File: src/rtl/nibble_serial_adder_seq.sv
// rtl/nibble_serial_adder_seq.sv - nibble-serial wide adder driving an external combinational 4-bit adder
module nibble_serial_adder_seq #(
    parameter int NIBBLES = 4
) (
    input  logic                 clk,
    input  logic                 rst_n,
    input  logic                 in_valid,
    output logic                 in_ready,
    input  logic [4*NIBBLES-1:0] in_a,
    input  logic [4*NIBBLES-1:0] in_b,
    output logic [3:0]           adder_a,
    output logic [3:0]           adder_b,
    input  logic [3:0]           adder_result,
    input  logic                 adder_carry,
    output logic                 out_valid,
    input  logic                 out_ready,
    output logic [4*NIBBLES-1:0] out_sum,
    output logic                 out_carry
);

    localparam int W  = 4 * NIBBLES;
    localparam int IW = $clog2(NIBBLES);
    localparam logic [IW-1:0] LAST = IW'(NIBBLES - 1);

    typedef enum logic [1:0] {
        IDLE,
        ADD,
        DONE
    } state_t;

    state_t        state;
    // Upper nibbles still waiting to be presented to the adder; shifted down each step
    logic [W-5:0]  a_rest;
    logic [W-5:0]  b_rest;
    logic [IW-1:0] idx;
    logic          cin;
    logic [4:0]    nib_sum;
    logic          next_cin;

    // Fold the ripple carry into the external adder's result; both carries are never set together
    always_comb begin
        nib_sum  = {1'b0, adder_result} + {4'b0000, cin};
        next_cin = adder_carry | nib_sum[4];
    end

    // Control FSM with registered handshake and adder-operand outputs
    always_ff @(posedge clk or negedge rst_n) begin
        if (!rst_n) begin
            state     <= IDLE;
            in_ready  <= 1'b1;
            out_valid <= 1'b0;
            out_sum   <= '0;
            out_carry <= 1'b0;
            adder_a   <= 4'h0;
            adder_b   <= 4'h0;
            a_rest    <= '0;
            b_rest    <= '0;
            idx       <= '0;
            cin       <= 1'b0;
        end else begin
            case (state)
                IDLE: begin
                    if (in_valid) begin
                        adder_a  <= in_a[3:0];
                        adder_b  <= in_b[3:0];
                        a_rest   <= in_a[W-1:4];
                        b_rest   <= in_b[W-1:4];
                        idx      <= '0;
                        cin      <= 1'b0;
                        in_ready <= 1'b0;
                        state    <= ADD;
                    end
                end
                ADD: begin
                    out_sum[4*idx +: 4] <= nib_sum[3:0];
                    cin                 <= next_cin;
                    if (idx == LAST) begin
                        out_carry <= next_cin;
                        adder_a   <= 4'h0;
                        adder_b   <= 4'h0;
                        idx       <= '0;
                        out_valid <= 1'b1;
                        state     <= DONE;
                    end else begin
                        adder_a <= a_rest[3:0];
                        adder_b <= b_rest[3:0];
                        a_rest  <= a_rest >> 4;
                        b_rest  <= b_rest >> 4;
                        idx     <= idx + 1'b1;
                    end
                end
                DONE: begin
                    if (out_ready) begin
                        out_valid <= 1'b0;
                        in_ready  <= 1'b1;
                        state     <= IDLE;
                    end
                end
                default: begin
                    state <= IDLE;
                end
            endcase
        end
    end

endmodule
File: config.mk
export PLATFORM = asap7
export DESIGN_NAME = nibble_serial_adder_seq
export DESIGN_NICKNAME = d
export VERILOG_FILES = /design/src/rtl/nibble_serial_adder_seq.sv
export SDC_FILE = /design/constraint.sdc
export NUM_CORES = 1
export LEC_CHECK = 0
export ABC_AREA = 1
export ABC_CLOCK_PERIOD_IN_PS = 699
export BUFFER_PORTS_ARGS = -buffer_cell BUFx2_ASAP7_75t_R
export CORE_UTILIZATION = 60
export CORNER = WC
export DETAILED_ROUTE_END_ITERATION = 10
export GPL_ROUTABILITY_DRIVEN = 0
export MAX_ROUTING_LAYER = M5
export PLACE_DENSITY = 0.86
export SYNTH_ARGS = -nofsm -noshare
export SYNTH_HDL_FRONTEND = slang
export SYNTH_SLANG_ARGS = --single-unit
File: constraint.sdc
# times in ps, capacitances in fF
create_clock -name clk -period 699 [get_ports clk]
set_input_delay 69.9 -clock clk [delete_from_list [all_inputs] [get_ports clk]]
set_output_delay 69.9 -clock clk [all_outputs]
set_load 1 [all_outputs]
* Yosys cells after proc, flatten, opt, wreduce, memory -nomap -nowiden
Index checks and enable logic that the tools add are counted.
Operators by class: add/subtract/negate cells 3, eq/ne operators 7, shift-type cells 2, mux-type cells 27, bitwise operators 1, reduce and logical (&&, ||, !) cells 10
Operator list (count):
- two-way mux 12 bit | 4
- one-hot mux 12 bit (2 select lines) | 2
- negation 4 -> 34 bit | 1
- variable shift 4 x 34 -> 16 bit (first input constant) | 1
- variable part select 4 x 34 -> 16 bit | 1
- bitwise mux 16 bit | 1
- two-way mux 4 bit | 4
- one-hot mux 4 bit (2 select lines) | 2
- AND reduction 3 bit | 4
- two-way mux 2 bit | 5
- inequality test 2 bit (second input constant) | 4
- one-hot mux 1 bit (2 select lines) | 3
- one-hot mux 2 bit (3 select lines) | 1
- nonzero test 2 bit | 3
- adder 4 x 1 -> 5 bit | 1
- equality test 2 bit (second input constant) | 2
- two-way mux 1 bit | 4
- one-hot mux 2 bit (2 select lines) | 1
- AND reduction 2 bit | 2
- adder 2 x 1 -> 2 bit (second input constant) | 1
- equality test 2 x 1 -> 1 bit (second input constant) | 1
- logical NOT 2 bit | 1
- bitwise OR 1 bit | 1
Word-level totals: register bits after elaboration 56, input bits 41, output and inout port bits 27, word-level logic and storage cells 61

* Logic depth before layout (Yosys ltp)
Gate-level depths: netlist of the first run.
word-level depth 3, mapped depth 8, mapped depth without buffers 6

* Least setup slack after synthesis of the first run
OpenSTA, ideal clock, no wires.
path type reg-to-reg, start point reg state[1], end point reg a_rest[0], library setup time 35.2 ps, arrival 360.5 ps, slack 303.3 ps, cell stages (with the launch flop) 7, clock period less this slack 395.7 ps, cell sequence DFFASRHQNx1 -> NAND2x2 -> NOR2x2 -> NOR2x2 -> BUFx12f -> NAND2x1 -> NAND2x2
On the way: word-level cells in the longest chain between the ends 3, elaborated cells between the ends (all ways) 7, those cells by class 3 x eq/ne; 1 x mux; 3 x reduce/logical
RTL lines:
- from (decl) | RTL line 31 | state_t state;
- from (signal assigned) | RTL line 49 | state <= IDLE;
- from (signal assigned) | RTL line 71 | state <= ADD;
- from (signal assigned) | RTL line 83 | state <= DONE;
- equality test 2 x 1 -> 1 bit / logical NOT 2 bit (equally long branches) | RTL line 61 | case (state)
- inequality test 2 bit (no source line) / nonzero test 2 bit (equally long branches)
- AND reduction 3 bit (no source line)
- to (signal assigned) | RTL line 66 | a_rest <= in_a[W-1:4];
- to (signal assigned) | RTL line 87 | a_rest <= a_rest >> 4;
- to (decl) | RTL line 33 | logic [W-5:0] a_rest;
Several ways; a longest one is shown, not always the timed one. A chain may end at the register's enable or synchronous reset.

* Final worst setup path of the first run
start point reg state[1], end point reg out_sum[8]
On the way: word-level cells in the longest chain between the ends 1
RTL lines:
- equality test 2 x 1 -> 1 bit | RTL line 61
- to (signal, indexed assignment) | RTL line 75 | out_sum[4*idx +: 4] <= nib_sum[3:0];
- to (decl) | RTL line 17 | output logic [4*NIBBLES-1:0] out_sum,
Every way passes these cells.

==> results of run 1 <==
## path summary, 6_finish.rpt
path	from	to	slack, ps	cells past startpoint
worst max-delay path	state[1]	out_sum[8]	151	5
worst min-delay path	out_ready	state[1]	5	3
worst max register to register	state[1]	out_sum[8]	151	5
worst min register to register	a_rest[9]	a_rest[9]	84	1
max in group asynchronous	rst_n	in_ready	572	1
min in group asynchronous	rst_n	out_sum[14]	16	1
## cell type report
type                       count  area (um^2)
clock buffer                   7       0.6415
clock inverter                 1      0.07290
inverter                      64        2.843
timing repair buffer          87        6.401
sequential                    56        21.23
multi-input combinational    191        20.21
fill                         417        19.41
tap                           64        1.866
tie                           56        2.449
## logic make-up (layout without fill, tap and decap cells)
group | Yosys count | after routing | share of synthesized area
buf+inv | 76 | 159 | 0.1020
other cells | 1 | 56 | 0.0009470
flops | 56 | 56 | 0.4596
xor+xnor | 2 | 2 | 0.006944
compound gates | 67 | 67 | 0.1720
simple gates | 122 | 122 | 0.2585
## state kept, by name, summed over array words and instances (netlist names)
register / count
out_carry: 1
cin: 1
a_rest: 12
adder_a: 4
in_ready: 1
b_rest: 12
out_valid: 1
state: 2
out_sum: 16
idx: 2
adder_b: 4
## routing by layer
metal  part of all wire  GRT usage  up-vias
M4                0.080    0.02367       42
M3                 0.49     0.1634      146
M5                0.060    0.03541        0
M1                    -          -     1191
M7                    0          -        -
M6                    0          -        0
M2                 0.37     0.1728     1521
## worst reg2reg max path: stages (launching register included)
cell	delay, ps
DFFASRHQNx1_ASAP7_75t_R	152
NAND2x2_ASAP7_75t_R	107
BUFx2_ASAP7_75t_R	123
NOR2x2_ASAP7_75t_R	78
NAND2x1_ASAP7_75t_R	30
OA21x2_ASAP7_75t_R	35
## layout by cell type (no fill, tap or decap), drive strengths merged
cell type  instances
OAI21             21
AND2              25
XOR2               2
NAND3              2
AO21               2
AOI21             31
OAI22              8
AND3               1
NAND2             54
NOR2              39
TIEHI             56
INV               65
OR3                1
BUF               94
DFFASRHQN         56
OA21               4
AO22               1
## per-stage QoR
step | utilization | instance area, um^2 | setup slack, ps
3_3_place_gp | 0.7156 | 53.76 | 170.2
3_5_place_dp | 0.7156 | 53.76 | 161.3
5_1_grt | 0.7417 | 55.71 | 129.6
6_report | 0.7417 | 55.71 | 150.6
2_1_floorplan | - | 48.60 | 303.3
4_1_cts | 0.7329 | 55.05 | 149.1
## power by group through the flow
stage          sequential [uW]  combinational [uW]  clock, uW
2_1_floorplan              146                 216          0
3_3_place_gp               147                 230          0
3_5_place_dp               148                 233          0
4_1_cts                    145                 234       34.6
5_1_grt                    147                 246       36.5
6_report                   145                 232       34.3
## repair_timing
item	in CTS	in global routing
hold buffers	8	9
endpoints found under the hold margin	8	10
gates resized for setup	0	0
setup buffers	0	0
==> flow_summary_export.csv, run 1 <==
group,metric,value,unit
drt,m4WireLength,57,um
drt,detail_route.wirelength.m2,262,um
timing,grt_setup_unrepaired,"false",
pwr,cellPowerDensity,7393,mW/mm^2
hold_path,min-delay-path-class,"input pin to flop",
floorplan,floorplan.rows,32,
run_status,outcome,"completed",
yosys,syn-instance-count,324,
final_layout,antenna_cells_inserted,0,
global_route,grt_util_all_layers,0.1050,
drt,detail-route-antenna-nets,0,
global_route,grt_pass1_wl,1.199,mm
critical_path,worst-path-buf-inv,1,
critical_path,worst_path_max_stage_delay,152,ps
critical_path,critPathSlowestCell,"DFFASRHQNx1_ASAP7_75t_R",
pwr,power_share_of_the_clock_group,0.083,
drt,drt_wl_total,711,um
critical_path,worst_setup_path_start_kind,"flop",
pwr,p_leak,0.4731,uW
critical_path,worst_path_dominant_cell_family,"simple AND/OR/NAND/NOR gates",
drt,number_of_optimization_iterations_in_the_first_detailed_route_pass,2,
cts,clkTransAtPathRegs,72,ps
cts,ctsLongestPathBuffers,2,
timing,final.period_utilization,0.7845,
yosys,synth-async-reset-ratio,1.000,
critical_path,cp_max_fo,21,
floorplan,core-area,75.12,um^2
yosys,yosys.area.top_type_share,0.4596,
timing,fin_worst_skew,9.735,ps
floorplan,die_area,116.1,um^2
timing,setup_tns,0,ps
timing,finalHoldViolCount,0,
yosys,synth.lib_cells_used.distinct,26,
placement,place_hpwl,551.6,um
yosys,ys.flop_type,"DFFASRHQNx1_ASAP7_75t_R",
yosys,syn_area_per_cell,0.1426,um^2
drt,detail_route.vias_per_cell,5.513,
critical_path,critical_path_arrival,613,ps
final_layout,finalNonFillerCells,526,
drt,drt_iter0_markers,27,
critical_path,path_class,"flop to flop",
floorplan,die-height,10.77,um
yosys,post_synth_most_frequent_cells,"INVx1_ASAP7_75t_R, DFFASRHQNx1_ASAP7_75t_R, NAND2x1_ASAP7_75t_R",
cts,cts.sink_count,56,
floorplan,floorplan.io_pins,68,
yosys,sequential_to_total_area_share_from_yosys_stat,0.4596,
pwr,netSwitchingPower,182.1,uW
cts,cts_tree,"done",
timing,fmaxAchievable,1.824,GHz
cts,tritoncts_buffers,5,
yosys,yosys.cell_count.top_type,"INVx1_ASAP7_75t_R",
critical_path,data_required_time_of_the_critical_path,763,ps
cts,htree_levels,2,
pwr,cell_internal_pwr,229.2,uW
critical_path,cp_cell_sequence,"NAND2x2 > BUFx2 > NOR2x2 > NAND2x1 > OA21x2",
floorplan,die_width,10.77,um
cts,worst_skew_pair.late_latency,87,ps
placement,placement.io_buffers,67,
global_route,grt_max_degree,57,
global_route,grt_overflow,0,
final_layout,layout-drive-gt1-share,0.3160,
yosys,synth_largest_area_cell,"DFFASRHQNx1_ASAP7_75t_R",
drt,num_vias,2900,
final_layout,area.growth.synth_to_final,20.61,%
final_layout,finish.net_count,502,
pwr,switching_portion_of_total_power,0.4423,
critical_path,endpoint_type_of_the_worst_setup_path,"flop",
timing,finalSetupViolCount,0,
drt,m3WireLength,347,um
pwr,ir_worst_vdd,2.570,mV
pwr,design_power_total,411.8,uW
timing,timing.slew.headroom,0.1654,
drt,routedWlPerCell,1.352,um
yosys,synth.ff_latch_count,56,
timing,worst-slew-pin-transition,267.1,ps
yosys,synth.area.top_cells,"DFFASRHQNx1_ASAP7_75t_R, NAND2x1_ASAP7_75t_R, AOI21x1_ASAP7_75t_R",
global_route,grt_pass1_vias,2806,
timing,holdWs,5.019,ps
floorplan,floorplan.initialDensity,0.6149,
placement,placed_cells_incl_taps,501,
yosys,synth_warnings,1,
drt,drc_errors,0,
cts,cts_root_buffer,"BUFx2_ASAP7_75t_R",
pwr,pwr-share-comb,0.564,
yosys,post_synth_instance_area,46.19,um^2
pwr,power.sequential.fraction,0.352,
timing,final-max-slew-violation-count,0,
flow_run,maximum_capacitance_violations,0,
timing,post-route-min-period,548.4,ps
(Power assumes the default switching activity.)
==> run 2, diff against run 1 <==
Settings changed: ABC_CLOCK_PERIOD_IN_PS 699 to 490, CORE_UTILIZATION 60 to 51, PLACE_DENSITY 0.86 to 0.78.
Clock period 699 ps to 490 ps, I/O delays scaled along.
==> run 2 against run 1 <==
Worst hold slack better by 0.16 ps. Final cell count up 4.2%. Worst setup slack worse by 110 ps. First-iteration DRC count up 41%. Clock-buffer cell count unchanged. Die area up 14%. Routed wire length up 3.0%. Total power up 43%. Sequential power up 43%. Critical path type unchanged.
==> flow_summary_export.csv, run 2 (synthesis gave the netlist of run 1 again) <==
group,metric,value,unit
floorplan,floorplan.initialDensity,0.5324,
final_layout,antenna_cells_inserted,0,
run_status,outcome,"completed",
timing,timing.slew.headroom,0.3943,
timing,grt_setup_unrepaired,"false",
cts,holdBufCountCts,28,
floorplan,floorplan.rows,34,
final_layout,final_core_util,0.6585,
placement,place_hpwl,569.2,um
timing,final_critical_path_setup_slack,36.35,ps
global_route,grt_max_degree,44,
final_layout,finalNonFillerCells,548,
final_layout,largest_reg_flops,16,
cts,cts_tree,"done",
timing,finalHoldViolCount,0,
drt,drt_iter0_markers,38,
timing,post-route-min-period,453.6,ps
cts,tritoncts_buffers,5,
placement,placement.io_buffers,67,
final_layout,finish.net_count,520,
timing,fmaxAchievable,2.204,GHz
timing,worst-slew-pin-transition,193.8,ps
global_route,grt_pass1_vias,2973,
hold_path,min-delay-path-class,"input pin to asynchronous set/reset pin",
timing,holdWs,5.179,ps
critical_path,cp_max_fo,17,
final_layout,layout_commonest_cell,"BUFx2_ASAP7_75t_R",
drt,routedWlPerCell,1.336,um
drt,detail_route.vias_per_cell,5.396,
timing,setup_tns,0,ps
critical_path,worst_setup_path_start_kind,"flop",
cts,worst_skew_pair.late_latency,87,ps
placement,placed_cells_incl_taps,510,
floorplan,die-height,11.52,um
floorplan,die_area,132.6,um^2
cts,ctsLongestPathBuffers,2,
pwr,p_leak,0.4902,uW
final_layout,layout_top_registers,"out_sum: 16 flops, a_rest: 12 flops, b_rest: 12 flops",
critical_path,critical_path_arrival,513,ps
global_route,grt_util_all_layers,0.09482,
final_layout,mostFrequentLayoutCells,"BUFx2_ASAP7_75t_R, INVx1_ASAP7_75t_R, DFFASRHQNx1_ASAP7_75t_R, TIEHIx1_ASAP7_75t_R, NAND2x1_ASAP7_75t_R",
pwr,cellPowerDensity,10320,mW/mm^2
critical_path,path_class,"flop to flop",
cts,cts.sink_count,56,
timing,final.period_utilization,0.9258,
cts,clkTransAtPathRegs,69,ps
drt,detail-route-antenna-nets,0,
global_route,grt_pass1_wl,1.286,mm
final_layout,multi_input_area,20.21,um^2
final_layout,largest_register,"out_sum",
drt,drt_wl_total,732,um
final_layout,area.growth.synth_to_final,23.68,%
floorplan,floorplan.io_pins,68,
critical_path,data_required_time_of_the_critical_path,549,ps
timing,fin_worst_skew,10.48,ps
global_route,grt_overflow,0,
floorplan,die_width,11.52,um
drt,num_vias,2957,
flow_run,maximum_capacitance_violations,0,
final_layout,num-fill-cells,508,
placement,preCtsSetupSlack,43.47,ps
critical_path,endpoint_type_of_the_worst_setup_path,"flop",
cts,postCtsSetupBuffers,0,
drt,drc_errors,0,
drt,number_of_optimization_iterations_in_the_first_detailed_route_pass,3,
final_layout,layout-drive-gt1-share,0.3417,
cts,cts_root_buffer,"BUFx2_ASAP7_75t_R",
timing,finalSetupViolCount,0,
final_layout,final-seq-area,21.23,um^2
cts,post_cts_resized,0,
floorplan,core-area,86.75,um^2
timing,final-max-slew-violation-count,0,
pwr,ir_worst_vdd,3.866,mV
cts,htree_levels,2,
==> run 2: stage by stage <==
stage	area, um^2	total power (uW)
after floorplan	48.60	515.5
after global placement	54.22	538.9
after detailed placement	54.22	544.9
after CTS	56.98	594.7
after global routing	57.12	619.6
final	57.12	589.7
==> run 2: worst paths after layout <==
check	start	to	slack [ps]	depth (start not counted)
max in group asynchronous	rst_n	adder_a[1]	333	3
worst max-delay path	state[0]	b_rest[6]	36	7
min in group clk	in_b[5]	b_rest[1]	7	4
worst min-delay path	rst_n	out_valid	5	2
worst min register to register	out_valid	out_valid	84	1
worst max register to register	state[0]	b_rest[6]	36	7
==> run 2: power by group <==
part           internal (uW)  total, uW  switching, uW
combinational            133        334            201
sequential               179        208           28.9
clock                   17.3       48.2           30.9
total                    329        590            261
==> run 2: routing by layer <==
layer  part of all wire  wire, um  GRT usage  vias up
M1                    -         -          -     1227
M4                0.066        48    0.01584       41
M7                    0         0          -        -
M6                    0         0          -        0
M2                 0.39       287     0.1619     1535
M5                0.070        51    0.03462        0
M3                 0.47       344     0.1449      154
==> run 2: layout make-up <==
cell class,count,area share
sequential,56,0.3716
multi-input combinational,191,0.3538
timing repair buffer,105,0.1348
inverter,64,0.04977
tie,56,0.04288
tap,68,0.03471
clock buffer,7,0.01123
clock inverter,1,0.001276
==> run 2: critical path: stages, from the launching register on <==
cell and delay, ps:
DFFASRHQNx1_ASAP7_75t_R 142, INVx3_ASAP7_75t_R 33, NAND2x2_ASAP7_75t_R 25, BUFx3_ASAP7_75t_R 58, OAI21x1_ASAP7_75t_R 32, BUFx3_ASAP7_75t_R 71
OAI21x1_ASAP7_75t_R 42, NAND2x2_ASAP7_75t_R 21
==> run 3, diff against run 2 <==
Settings changed: ABC_AREA 1 to default, CORE_UTILIZATION 51 to 50.
==> run 3 against run 2 <==
Sequential power increased by 7%. Highest routed layer unchanged. Clock power increased by 20%. Sequential share of layout area is 3.8 points higher. Worst hold slack worse by 0.85 ps. Register-to-register slack gained 9 ps. Global-route usage increased by 0.50 points. Clock-buffer cell count increased by 1.
==> flow_summary_export.csv, run 3 <==
group,metric,value,unit
yosys,sequential_to_total_area_share_from_yosys_stat,0.5174,
drt,detail-route-antenna-nets,0,
pwr,ir_worst_vdd,3.054,mV
yosys,complex_gate_fraction_of_the_synthesized_area,0.2331,
final_layout,layout_commonest_cell,"BUFx2_ASAP7_75t_R",
critical_path,worstSetupStartpoint,"state[0]",
pwr,pwr-share-comb,0.529,
drt,drt_iter0_markers,53,
global_route,grt_util_all_layers,0.09978,
critical_path,reg2reg_from,"state[0]",
yosys,synth_warnings,1,
timing,fin_worst_skew,9.597,ps
final_layout,mostFrequentLayoutCells,"BUFx2_ASAP7_75t_R, INVx1_ASAP7_75t_R, DFFASRHQNx1_ASAP7_75t_R, TIEHIx1_ASAP7_75t_R, AOI21x1_ASAP7_75t_R",
final_layout,layout-drive-gt1-share,0.3712,
cts,cts_root_buffer,"BUFx2_ASAP7_75t_R",
global_route,grt_pass1_wl,1.231,mm
yosys,synth_largest_area_cell,"DFFASRHQNx1_ASAP7_75t_R",
final_layout,finalNonFillerCells,489,
timing,fmaxAchievable,2.249,GHz
drt,routedWlPerCell,1.501,um
floorplan,die_width,11.06,um
critical_path,worst_path_max_stage_delay,122,ps
placement,preCtsSetupSlack,57.46,ps
final_layout,largest_reg_flops,16,
global_route,use_m2,0.1710,
final_layout,finish.net_count,463,
critical_path,critical_path_arrival,502,ps
global_route,grt_overflow,0,
final_layout,antenna_cells_inserted,0,
yosys,post_synth_most_frequent_cells,"DFFASRHQNx1_ASAP7_75t_R, INVx1_ASAP7_75t_R, AOI21x1_ASAP7_75t_R",
timing,finalHoldViolCount,0,
yosys,synth.area.top_cells,"DFFASRHQNx1_ASAP7_75t_R, AOI21x1_ASAP7_75t_R, OA211x2_ASAP7_75t_R",
critical_path,endpoint_type_of_the_worst_setup_path,"flop",
flow_run,maximum_capacitance_violations,0,
timing,post-route-min-period,444.7,ps
yosys,yosys.area.top_type_share,0.5174,
drt,num_vias,2945,
floorplan,floorplan.io_pins,68,
critical_path,cp_max_fo,17,
critical_path,critPathSlowestCell,"DFFASRHQNx1_ASAP7_75t_R",
pwr,p_leak,0.4260,uW
floorplan,core-area,80.35,um^2
placement,place_hpwl,562.4,um
final_layout,layout_top_registers,"out_sum: 16 flops, a_rest: 12 flops, b_rest: 12 flops",
global_route,grt.busiest_layer,"M2",
floorplan,die_area,122.3,um^2
pwr,cellPowerDensity,11470,mW/mm^2
final_layout,num-fill-cells,467,
timing,timing.slew.headroom,0.3695,
run_status,outcome,"completed",
cts,clkTransAtPathRegs,71,ps
drt,number_of_optimization_iterations_in_the_first_detailed_route_pass,3,
final_layout,largest_register,"out_sum",
global_route,grt_max_degree,47,
floorplan,die-height,11.06,um
drt,drc_errors,0,
final_layout,area.growth.synth_to_final,26.23,%
global_route,global_route.usage.m4,0.02135,
yosys,synth-adder-area-share,0,
pwr,power.sequential.fraction,0.373,
pwr,switching_portion_of_total_power,0.3755,
floorplan,floorplan.rows,33,
cts,ctsLongestPathBuffers,2,
yosys,synth-async-reset-ratio,1.000,
critical_path,worst_setup_path_start_kind,"flop",
placement,placement.io_buffers,67,
timing,finalSetupViolCount,0,
pwr,cell_internal_pwr,370.5,uW
timing,final_critical_path_setup_slack,45.32,ps
critical_path,data_required_time_of_the_critical_path,547,ps
pwr,power_share_of_the_clock_group,0.097,
drt,detail_route.vias_per_cell,6.022,
cts,cts_tree,"done",
cts,htree_levels,2,
timing,setup_tns,0,ps
cts,post_cts_resized,0,
yosys,post_synth_and_or_nand_nor_area_fraction,0.1286,
yosys,synth.ff_latch_count,56,
yosys,dominant_combinational_cell_family_by_area_after_synthesis,"compound AO/OA/AOI/OAI gates",
placement,placed_cells_incl_taps,457,
yosys,synth_xor_area_frac,0.01564,
timing,final.period_utilization,0.9075,
global_route,grt_pass1_vias,2780,
cts,cts.sink_count,56,
drt,drt_wl_total,734,um
pwr,netSwitchingPower,223.0,uW
critical_path,cp_cell_sequence,"INVx3 > OA21x2 > NAND2x2 > INVx2 > OA211x2 > AOI21x1",
pwr,design_power_total,593.9,uW
hold_path,min-delay-path-class,"input pin to asynchronous set/reset pin",
yosys,syn_area_per_cell,0.1455,um^2
global_route,m3_usage,0.1517,
yosys,syn-instance-count,282,
yosys,synth.lib_cells_used.distinct,26,
timing,grt_setup_unrepaired,"false",
yosys,post_synth_instance_area,41.03,um^2
critical_path,path_class,"flop to flop",
cts,worst_skew_pair.late_latency,86,ps
timing,final-max-slew-violation-count,0,
cts,tritoncts_buffers,5,
timing,worst-slew-pin-transition,201.8,ps
floorplan,floorplan.initialDensity,0.5106,
yosys,ys.flop_type,"DFFASRHQNx1_ASAP7_75t_R",
## run 3: changes by cell type in the layout (fill, tap and decap cells not counted), sizes merged, moves of 7 or more
cell / before / now
OAI21: 21 / 1
OAI22: 8 / 0
NOR2: 39 / 1
OA21: 4 / 18
AO22: 1 / 8
NAND2: 54 / 23
AND2: 25 / 2
INV: 65 / 58
OR3: 1 / 20
OA211: 0 / 24
## run 3: repair_timing
action / CTS / global route
hold buffers: 11 / 13
setup buffers: 0 / 0
hold endpoints to repair: 55 / 13
## run 3: power by group through the flow
stage	Combinational (uW)	Sequential, uW	Clock, uW
2_1_floorplan	277	217	0
3_3_place_gp	307	224	0
3_5_place_dp	312	226	0
4_1_cts	314	222	58.6
5_1_grt	333	226	61.0
6_report	314	222	57.9
## run 3: critical path, delay by kind of cell, from the launching register on
family                 cells  cell delay (ps)
buffers and inverters      2               81
flip-flops                 1              122
AND/OR/NAND/NOR            1               58
AO/OA/AOI/OAI              3              153
## run 3: area by class of cell
class / count / area [um^2] / area share
sequential: 56 / 21.23 / 0.4099
multi-input combinational: 147 / 15.48 / 0.2990
timing repair buffer: 98 / 7.173 / 0.1385
inverter: 58 / 2.581 / 0.04983
tie: 56 / 2.449 / 0.04730
tap: 66 / 1.925 / 0.03716
clock buffer: 8 / 0.9477 / 0.01830
## run 3: path summary, 6_finish.rpt
| kind | endpoint | slack [ps] | depth (start not counted) |
|---|---|---|---|
| hold / removal | adder_a[2] | 4 | 2 |
| max in group asynchronous | idx[1] | 334 | 3 |
| setup reg to reg | b_rest[1] | 45 | 6 |
| hold reg to reg | a_rest[7] | 79 | 1 |
| setup / recovery | b_rest[1] | 45 | 6 |
| min in group clk | a_rest[2] | 6 | 4 |
## run 3: per-layer routing
metal / share of wire / routed length (um)
M5: 0.060 / 44
M6: 0 / 0
M4: 0.095 / 70
M7: 0 / 0
M2: 0.36 / 262
M3: 0.49 / 357
## run 3: kinds of logic (layout without fill, tap and decap cells)
logic type             count (synthesis)  in the layout
buffers and inverters                 78            164
AND/OR/NAND/NOR                       58             58
flip-flops                            56             56
other                                  1             56
XOR/XNOR                               4              4
AO/OA/AOI/OAI                         85             85
## run 3: per-stage QoR
stage | util | cell area (um^2) | hold WS, ps
after floorplan | - | 43.43 | 6.158
after global placement | 0.6110 | 49.09 | 83.13
after detailed placement | 0.6110 | 49.09 | 83.53
after CTS | 0.6327 | 50.84 | 0.2115
after global routing | 0.6445 | 51.79 | 0.8902
final | 0.6445 | 51.79 | 4.326
